--- src/rtl/rl02_pkg.sv ---
// rl02_pkg: shared state encodings, header layout and CRC step for the RL02 read/write paths
package rl02_pkg;
  typedef enum logic [2:0] {IDLE, HUNT, HDR0, HDR1, CRCW, CHECK, GAP} rl02State_e;
  localparam logic [15:0] RL02_CRC_POLY = 16'h8005;
  localparam int HDR_W = 16;
  localparam int SECT_LSB = 0;
  localparam int HEAD_BIT = 6;
  localparam int CYL_LSB = 7;
  function automatic logic [15:0] crcStep(input logic [15:0] crc, input logic din);
    return {crc[14:0], 1'b0} ^ ((din ^ crc[15]) ? RL02_CRC_POLY : 16'h0);
  endfunction
endpackage

--- src/rtl/rl02_crc16_serial.sv ---
// rl02_crc16_serial: bit-serial CRC-16 (poly 0x8005), one update per enabled clk
module rl02_crc16_serial
  import rl02_pkg::*;
#(
  parameter logic [15:0] INIT = 16'h0
) (
  input  logic        clk,
  input  logic        clear,
  input  logic        en,
  input  logic        din,
  output logic [15:0] crc
);
  always_ff @(posedge clk) begin
    if (clear) crc <= INIT;
    else if (en) crc <= crcStep(crc, din);
  end
endmodule

--- src/rtl/rl02_header_decoder.sv ---
// rl02_header_decoder: locates RL02 sector headers in the read stream and times the write gap
module rl02_header_decoder
  import rl02_pkg::*;
#(
  parameter int          PREAMBLE_MIN   = 32,
  parameter int          WRITE_GAP_BITS = 40,
  parameter logic [15:0] CRC_INIT       = 16'h0
) (
  input  logic       clk,
  input  logic       rst,
  input  logic       read_bit,
  input  logic       read_bit_stb,
  input  logic       sector_pulse,
  input  logic       inhibit_read,
  output logic [5:0] sectorNum,
  output logic       headNum,
  output logic [8:0] cylNum,
  output logic       sectorNumReady,
  output logic       headNumReady,
  output logic       cylNumReady,
  output logic       beginWriteNow,
  output logic       crc_error,
  output logic [7:0] hdr_err_count
);
  localparam int GW = $clog2(WRITE_GAP_BITS + 1);
  localparam logic [GW-1:0] GAP_LAST = GW'(WRITE_GAP_BITS - 1);
  localparam logic [5:0] PRE_MIN = 6'(PREAMBLE_MIN);
  rl02State_e state, nextState;
  logic spPrev, spFall, lock, crcEn, wordEnd, good, zeroErr;
  logic [3:0] bitCnt;
  logic [5:0] zeroRun;
  logic [HDR_W-1:0] hdrSr, crcRx;
  logic [GW-1:0] gapCnt;
  logic [15:0] crc;
  assign spFall = spPrev & ~sector_pulse;
  assign wordEnd = read_bit_stb && bitCnt == 4'd15;
  assign good = crcRx == crc && !zeroErr;
  rl02_crc16_serial #(.INIT(CRC_INIT)) u_crc (
    .clk(clk), .clear(!rst || lock), .en(crcEn), .din(read_bit), .crc(crc)
  );
  always_comb begin
    nextState = state;
    lock = 1'b0;
    crcEn = 1'b0;
    if (inhibit_read) nextState = IDLE;
    else if (spFall) nextState = HUNT;
    else case (state)
      HUNT: begin
        lock = read_bit_stb && read_bit && zeroRun >= PRE_MIN;
        nextState = lock ? HDR0 : HUNT;
      end
      HDR0: begin
        crcEn = read_bit_stb;
        nextState = wordEnd ? HDR1 : HDR0;
      end
      HDR1: begin
        crcEn = read_bit_stb;
        nextState = wordEnd ? CRCW : HDR1;
      end
      CRCW: nextState = wordEnd ? CHECK : CRCW;
      CHECK: nextState = good ? GAP : IDLE;
      GAP: nextState = (read_bit_stb && gapCnt == GAP_LAST) ? IDLE : GAP;
      default: nextState = IDLE;
    endcase
  end
  always_ff @(posedge clk) begin
    if (!rst) state <= IDLE;
    else state <= nextState;
  end
  always_ff @(posedge clk) begin
    if (!rst) begin
      spPrev <= 1'b0;
      bitCnt <= '0;
      zeroRun <= '0;
      hdrSr <= '0;
      crcRx <= '0;
      zeroErr <= 1'b0;
      gapCnt <= '0;
      sectorNum <= '0;
      headNum <= 1'b0;
      cylNum <= '0;
      {sectorNumReady, headNumReady, cylNumReady} <= 3'b000;
      beginWriteNow <= 1'b0;
      crc_error <= 1'b0;
      hdr_err_count <= '0;
    end else begin
      spPrev <= sector_pulse;
      beginWriteNow <= 1'b0;
      crc_error <= 1'b0;
      if (inhibit_read || spFall) begin
        {sectorNumReady, headNumReady, cylNumReady} <= 3'b000;
        bitCnt <= '0;
        zeroRun <= '0;
      end else case (state)
        HUNT: if (read_bit_stb) begin
          zeroRun <= read_bit ? 6'd0 : (zeroRun == 6'd63 ? zeroRun : zeroRun + 6'd1);
          if (lock) zeroErr <= 1'b0;
        end
        HDR0: if (read_bit_stb) begin
          hdrSr <= {read_bit, hdrSr[HDR_W-1:1]};
          bitCnt <= bitCnt + 4'd1;
        end
        HDR1: if (read_bit_stb) begin
          zeroErr <= zeroErr | read_bit;
          bitCnt <= bitCnt + 4'd1;
        end
        CRCW: if (read_bit_stb) begin
          crcRx <= {read_bit, crcRx[HDR_W-1:1]};
          bitCnt <= bitCnt + 4'd1;
        end
        CHECK: if (good) begin
          sectorNum <= hdrSr[SECT_LSB +: 6];
          headNum <= hdrSr[HEAD_BIT];
          cylNum <= hdrSr[CYL_LSB +: 9];
          {sectorNumReady, headNumReady, cylNumReady} <= 3'b111;
          gapCnt <= '0;
        end else begin
          crc_error <= 1'b1;
          hdr_err_count <= hdr_err_count == 8'hFF ? hdr_err_count : hdr_err_count + 8'd1;
        end
        GAP: if (read_bit_stb) begin
          gapCnt <= gapCnt + GW'(1);
          beginWriteNow <= gapCnt == GAP_LAST;
        end
        default: ;
      endcase
    end
  end
endmodule

--- config.mk ---
export PLATFORM = asap7
export DESIGN_NAME = rl02_header_decoder
export DESIGN_NICKNAME = d
export VERILOG_FILES = /design/src/rtl/rl02_pkg.sv /design/src/rtl/rl02_crc16_serial.sv /design/src/rtl/rl02_header_decoder.sv
export SDC_FILE = /design/constraint.sdc
export NUM_CORES = 1
export LEC_CHECK = 0
export BUFFER_PORTS_ARGS = -buffer_cell BUFx2_ASAP7_75t_R
export CORE_UTILIZATION = 25
export CORNER = TC
export CTS_CLUSTER_SIZE = 12
export DETAILED_ROUTE_END_ITERATION = 10
export PLACE_DENSITY = 0.45
export SETUP_SLACK_MARGIN = 10.0
export SYNTH_ARGS = -nofsm -noshare
export SYNTH_HDL_FRONTEND = slang
export SYNTH_SLANG_ARGS = --single-unit
--- constraint.sdc ---
# times in ps, capacitances in fF
create_clock -name clk -period 310 [get_ports clk]
set_input_delay 31 -clock clk [delete_from_list [all_inputs] [get_ports clk]]
set_output_delay 31 -clock clk [all_outputs]
set_load 5 [all_outputs]
==> flow_summary.json, run 1 <==
{
  "p_int_mw": 0.4801,
  "layout_worst_path_cycle_share_pct": 99.27,
  "async_flop_share_pct": 0,
  "reg2reg_slack_ps": 2,
  "synth_fa_ha_area_share_pct": 0,
  "synthSimpleGateAreaFrac_pct": 20.58,
  "numCtsBuffers": 9,
  "clkTransAtPathRegs_ps": 32,
  "track_usage_pct": 4.840,
  "rsz0062_at_grt": "yes",
  "htreeDepth": 3,
  "port_buffers": 34,
  "yosys.area.top_type_share_pct": 41.68,
  "path_class": "reg -> reg",
  "wl_um": 1348,
  "m2_length_um": 612,
  "finalClockSkew_ps": 5.525,
  "cts-root-buf": "BUFx4",
  "p_per_area_nw_per_um2": 8189,
  "arrival_ps": 374,
  "synthXorXnorAreaFrac_pct": 3.821,
  "seqPwrFrac_pct": 56.8,
  "yosysWarnings": 1,
  "hold_path_startpoint": "rst",
  "place_congestion": 0.5268,
  "worstPathCellList": "XOR2x2 -> OR4x1 -> OR4x1 -> OR4x2 -> BUFx6f -> BUFx3 -> OA211x2",
  "r2r-start": "crcRx[13]$_SDFFE_PN0P_",
  "grt_pass1_vias": 4495,
  "slowest_stage": "DFFHQNx1",
  "worstHoldPathCells": 2,
  "ys_top_cells_by_count": "DFFHQNx1, INVx1, OA211x2, AO21x1, NAND2x1",
  "synth_most_common_cell": "DFFHQNx1",
  "avgSynthCellArea_sq_um": 0.1262,
  "cpMostUsedCell": "OR4x1",
  "synth-seq-area-share_pct": 41.68,
  "slew_viol_final": 0,
  "fmax_ghz": 3.249,
  "finalSetupViolCount": 0,
  "synth_area_leader_cell": "DFFHQNx1",
  "min_period_ps": 307.7,
  "ios": 35,
  "status": "completed",
  "dieWidth_um": 18.39,
  "clock_power_share_pct": 40.4,
  "leakagePower_nw": 83.28,
  "dr_total_vias": 4683,
  "cts_tree": "built",
  "min_to": "hdr_err_count[3]$_SDFFE_PN0P_",
  "drive_above_1_share_pct": 36.35,
  "ir_worst_vdd_mv": 2.514,
  "core_sq_um": 265.1,
  "crit_path_start_kind": "flop",
  "drt-initial-drc-count": 116,
  "worst_setup_path_end_kind": "flop",
  "hp-class": "in -> reg",
  "clockBufferDepth": 2,
  "ys_seq_elements": 96,
  "ys_top_cells_by_area": "DFFHQNx1, OA211x2, INVx1",
  "cp-startpoint": "crcRx[13]$_SDFFE_PN0P_",
  "m4_wirelength_um": 64,
  "via_per_inst": 6.531,
  "yosys_most_used_dff": "DFFHQNx1",
  "grt_first_pass_wirelength_um": 2171,
  "top_layer": "M5",
  "timing.hold.ws_ps": 6.426,
  "dieArea_sq_um": 338.2,
  "maxSlewHeadroom_pct": 63.77,
  "r2r_cells": 7,
  "dieHeight_um": 18.39,
  "finalHoldViolCount": 0,
  "drt_pass1_iterations": 3,
  "start_util_pct": 25.34,
  "synth-compound-area-share_pct": 24.10,
  "dr_wl_m3_um": 651,
  "synth_cell_type_count": 34,
  "clkSinkCount": 96,
  "synth_cells": 532,
  "drc": 0,
  "clk_latency_ps": 69,
  "dp_hpwl_um": 949.8,
  "wl_per_cell_um": 1.880,
  "crit_family": "simple AND/OR/NAND/NOR gates",
  "power_mw": 0.6407,
  "worstMarginPinSlew_ps": 115.9,
  "worstReg2RegEnd": "cylNum[1]$_SDFFE_PN0P_",
  "grt_max_degree": 51,
  "max_cap_violations": 0,
  "cp_max_fo": 9,
  "ant_nets": 0,
  "required_ps": 376,
  "gr-total-overflow": 0,
  "synth_comb_area_leader": "compound AO/OA/AOI/OAI gates",
  "p_comb_share_pct": 2.8,
  "synth_area_sq_um": 67.16,
  "nets": 598,
  "p_sw_mw": 0.1606,
  "swShare_pct": 25.06,
  "num_antenna_cells": 0,
  "slowest_delay_ps": 60,
  "area_delta_synth_final_pct": 16.50,
  "syn_nets": 538,
  "path_buf_inv": 2,
  "rows": 60
}
==> state kept, by name, indices dropped and copies added, names as in the netlist, 3 cells and up <==
| signal | cells |
|---|---|
| bitCnt | 4 |
| crcRx | 16 |
| cylNum | 9 |
| gapCnt | 6 |
| hdrSr | 16 |
| hdr_err_count | 8 |
| sectorNum | 6 |
| state | 3 |
| u_crc.crc | 16 |
| zeroRun | 6 |
==> worst reg2reg max path, stage by stage (launching register included) <==
cell and delay [ps]:
DFFHQNx1 60, XOR2x2 33, OR4x1 39, OR4x1 38
OR4x2 54, BUFx6f 30, BUFx3 22, OA211x2 31
==> power groups by stage <==
stage	Clock, mW	Sequential [mW]	Combinational, mW
2_1_floorplan	0	0.380	0.0137
4_1_cts	0.265	0.364	0.0180
5_1_grt	0.276	0.364	0.0190
3_3_place_gp	0	0.380	0.0170
3_5_place_dp	0	0.380	0.0170
6_report	0.259	0.364	0.0180
==> timing repair <==
action	in CTS	in global routing
hold endpoints to repair	3	0
hold buffers	4	0
setup buffers	1	2
cloned	1	0
pin swaps	1	4
setup endpoints to repair	17	32
gates resized for setup	6	2
==> kinds of logic (layout without fill, tap and decap cells) <==
group	after synthesis	after routing
and+or+nand+nor	149	149
AOI/OAI and AO/OA	146	146
buffers and inverters	125	190
DFF	96	96
xor gates and xnor gates	16	16
==> layout by cell type, fill, tap and decap left out, types with 5 or more instances in the layout <==
cell,synthesis,final
NAND2x1,44,43
XNOR2x2,6,6
XOR2x2,10,10
AO22x1,7,7
BUFx6f,2,7
OR2x2,5,5
BUFx2,26,38
OA211x2,63,63
AO21x1,44,44
AND4x1,6,6
OR4x1,10,10
BUFx3,3,34
INVx1,93,93
BUFx4,0,9
OA21x2,12,12
DFFHQNx1,96,96
OAI21x1,5,5
AND2x2,17,17
OR5x1,5,5
OR3x1,14,14
AND3x1,26,26
NOR2x1,14,13
==> per-layer routing <==
layer	global-route usage, %	vias up
M1	-	1935
M2	11.31	2600
M3	9.657	127
M4	1.580	21
M5	1.017	0
M6	0	0
M7	0	-
==> worst max path at each step <==
stage / cells after the start / to
after floorplan: 7 / cylNum[0]$_SDFFE_PN0P_
after global placement: 7 / cylNum[6]$_SDFFE_PN0P_
after detailed placement: 7 / sectorNum[4]$_SDFFE_PN0P_
after CTS: 7 / cylNum[1]$_SDFFE_PN0P_
after global routing: 7 / cylNum[2]$_SDFFE_PN0P_
final: 7 / cylNum[1]$_SDFFE_PN0P_
==> layout make-up <==
class | instances | area (sq um)
inverters | 94 | 4.141
well taps | 120 | 3.499
clock inverters | 5 | 1.254
multi-input cells | 311 | 32.82
fillers | 1237 | 186.8
clock buffers | 11 | 1.560
repair buffers | 80 | 6.969
flip-flops and latches | 96 | 27.99
==> through the flow <==
step / instance area (sq um) / std cells / setup TNS (ps) / setup WS, ps / util, %
after global placement: 74.42 / 693 / 0 / 2.856 / 28.07
after floorplan: 67.21 / 532 / 0 / 1.521 / -
final: 78.24 / 717 / 0 / 2.251 / 29.52
after global routing: 78.24 / 717 / -25.45 / -4.017 / 29.52
after CTS: 77.94 / 715 / 0 / 2.997 / 29.41
after detailed placement: 74.42 / 693 / -0.4512 / -0.4512 / 28.07
(Power assumes the default switching activity.)
==> run 2, diff against run 1 <==
--- a/config.mk
+++ b/config.mk
@@ -10,7 +10,7 @@
 export CORNER = TC
 export CTS_CLUSTER_SIZE = 12
 export DETAILED_ROUTE_END_ITERATION = 10
-export PLACE_DENSITY = 0.45
+export PLACE_DENSITY = 0.44
 export SETUP_SLACK_MARGIN = 10.0
 export SYNTH_ARGS = -nofsm -noshare
 export SYNTH_HDL_FRONTEND = slang
==> constraint.sdc (replaced) <==
# times in ps, capacitances in fF
create_clock -name clk -period 380 [get_ports clk]
set_input_delay 38 -clock clk [delete_from_list [all_inputs] [get_ports clk]]
set_output_delay 38 -clock clk [all_outputs]
set_load 5 [all_outputs]
==> run 2 against run 1 <==
  * Setup slack improved by 36 ps
  * First-iteration DRC count increased by 16%
  * Clock power decreased by 28%
  * Clock-buffer cell count decreased by 1
  * Non-clock buffer count decreased by 34
  * Via count decreased by 3.5%
  * Sequential cell count unchanged
==> flow_summary.json, run 2 (synthesized netlist as in run 1, its figures left out) <==
{
  "status": "completed",
  "grtUsagem3_pct": 9.255,
  "dp_hpwl_um": 946.2,
  "top_regs": "crcRx x16, hdrSr x16, u_crc.crc x16",
  "place_area_sq_um": 71.59,
  "crit_path_start_kind": "flop",
  "mostFrequentLayoutCells": "DFFHQNx1, INVx1, OA211x2",
  "grt_first_pass_wirelength_um": 2110,
  "fin_area_sq_um": 74.23,
  "finalClockSkew_ps": 6.507,
  "dieArea_sq_um": 338.2,
  "hp-class": "in -> reg",
  "port_buffers": 34,
  "num_antenna_cells": 0,
  "ir_worst_vdd_mv": 2.488,
  "cp_max_fo": 12,
  "m4_wirelength_um": 69,
  "dr_wl_m3_um": 637,
  "setup_tns_ps": 0,
  "slowest_stage": "OR4x2",
  "gr-total-overflow": 0,
  "fmax_ghz": 2.924,
  "power_mw": 0.4963,
  "dr_total_vias": 4519,
  "clkSinkCount": 96,
  "drc": 0,
  "track_usage_pct": 4.773,
  "maxSlewHeadroom_pct": 65.18,
  "drt_pass1_iterations": 4,
  "cts_setup_buffers": 0,
  "rows": 60,
  "area_delta_synth_final_pct": 10.53,
  "clkTransAtPathRegs_ps": 33,
  "core_sq_um": 265.1,
  "fillers": 1201,
  "numCtsBuffers": 9,
  "cts_resized": 0,
  "ios": 35,
  "slew_viol_final": 0,
  "nets": 564,
  "gr-usage-m2_pct": 11.45,
  "dieHeight_um": 18.39,
  "path_buf_inv": 2,
  "p_per_area_nw_per_um2": 6686,
  "place_congestion": 0.5296,
  "m2_length_um": 602,
  "finalSetupViolCount": 0,
  "worst_setup_path_end_kind": "flop",
  "required_ps": 436,
  "grt.busiest_layer": "M2",
  "layout_worst_path_cycle_share_pct": 89.99,
  "slowest_delay_ps": 70,
  "finalHoldViolCount": 0,
  "worstPathCellList": "INVx1 -> AO222x2 -> OR4x1 -> OR4x2 -> BUFx6f -> NAND2x1 -> OA211x2",
  "path_class": "reg -> reg",
  "fin_ws_ps": 38.03,
  "htreeDepth": 3,
  "arrival_ps": 398,
  "wl_per_cell_um": 1.936,
  "via_per_inst": 6.616,
  "cts_tree": "built",
  "clockBufferDepth": 2,
  "preCtsSetupSlack_ps": 40.71,
  "grt_max_degree": 47,
  "leakagePower_nw": 74.34,
  "grt_util_m4_pct": 1.820,
  "drt-initial-drc-count": 134,
  "cts-root-buf": "BUFx4",
  "crit_family": "simple AND/OR/NAND/NOR gates",
  "drive_above_1_share_pct": 31.97,
  "dieWidth_um": 18.39,
  "max_cap_violations": 0,
  "min_period_ps": 342.0,
  "grt_pass1_vias": 4181,
  "clk_latency_ps": 70,
  "wl_um": 1322,
  "start_util_pct": 25.34,
  "rsz0062_at_grt": "no",
  "ant_nets": 0,
  "worstMarginPinSlew_ps": 111.4,
  "final_common_cell": "DFFHQNx1"
}
run 2: cell type report:
cell class              count  area [sq um]  share of cell area, %
inverters                  94         4.141                  5.578
well taps                 120         3.499                  4.714
clock inverters             6         1.298                  1.748
clock buffers              10         1.123                  1.512
repair buffers             46         3.601                  4.852
multi-input cells         311         32.57                  43.88
flip-flops and latches     96         27.99                  37.71
run 2: power by group:
group,internal (mW),switching [mW]
clock network,0.0662,0.120
logic,0.00353,0.00984
registers,0.297,0.000150
run 2: per-layer routing:
metal	up-vias	part of all wire (%)
M5	0	0.98
M7	-	0
M1	1868	-
M3	134	48
M4	18	5.2
M2	2499	46
M6	0	0
run 2: worst register-to-register path, stage by stage (launching register included):
cell and delay (ps):
DFFHQNx1 68, INVx1 17, AO222x2 44, OR4x1 53, OR4x2 70, BUFx6f 37, NAND2x1 13, OA211x2 28
run 2: path summary, 6_finish.rpt:
kind / cells after the start / startpoint / slack [ps] / end
max: 7 / u_crc.crc[6]$_SDFFE_PP0P_ / 38 / sectorNum[1]$_SDFFE_PN0P_
min: 4 / inhibit_read / 3 / state[0]$_SDFF_PP0_
max reg2reg: 7 / u_crc.crc[6]$_SDFFE_PP0P_ / 38 / sectorNum[1]$_SDFFE_PN0P_
min reg2reg: 2 / zeroRun[3]$_SDFFE_PP0P_ / 65 / zeroRun[3]$_SDFFE_PP0P_
run 2: metrics by stage:
step	instances	util, %	hold slack (ps)
after global routing	683	28.00	2.032
after floorplan	532	-	44.05
after CTS	682	27.98	0.3207
after detailed placement	664	27.01	64.04
after global placement	664	27.01	63.21
final	683	28.00	2.808
run 2: timing repair:
item                                   CTS  global route
setup endpoints to repair                0             0
hold buffers                             2             1
endpoints found under the hold margin    2             1
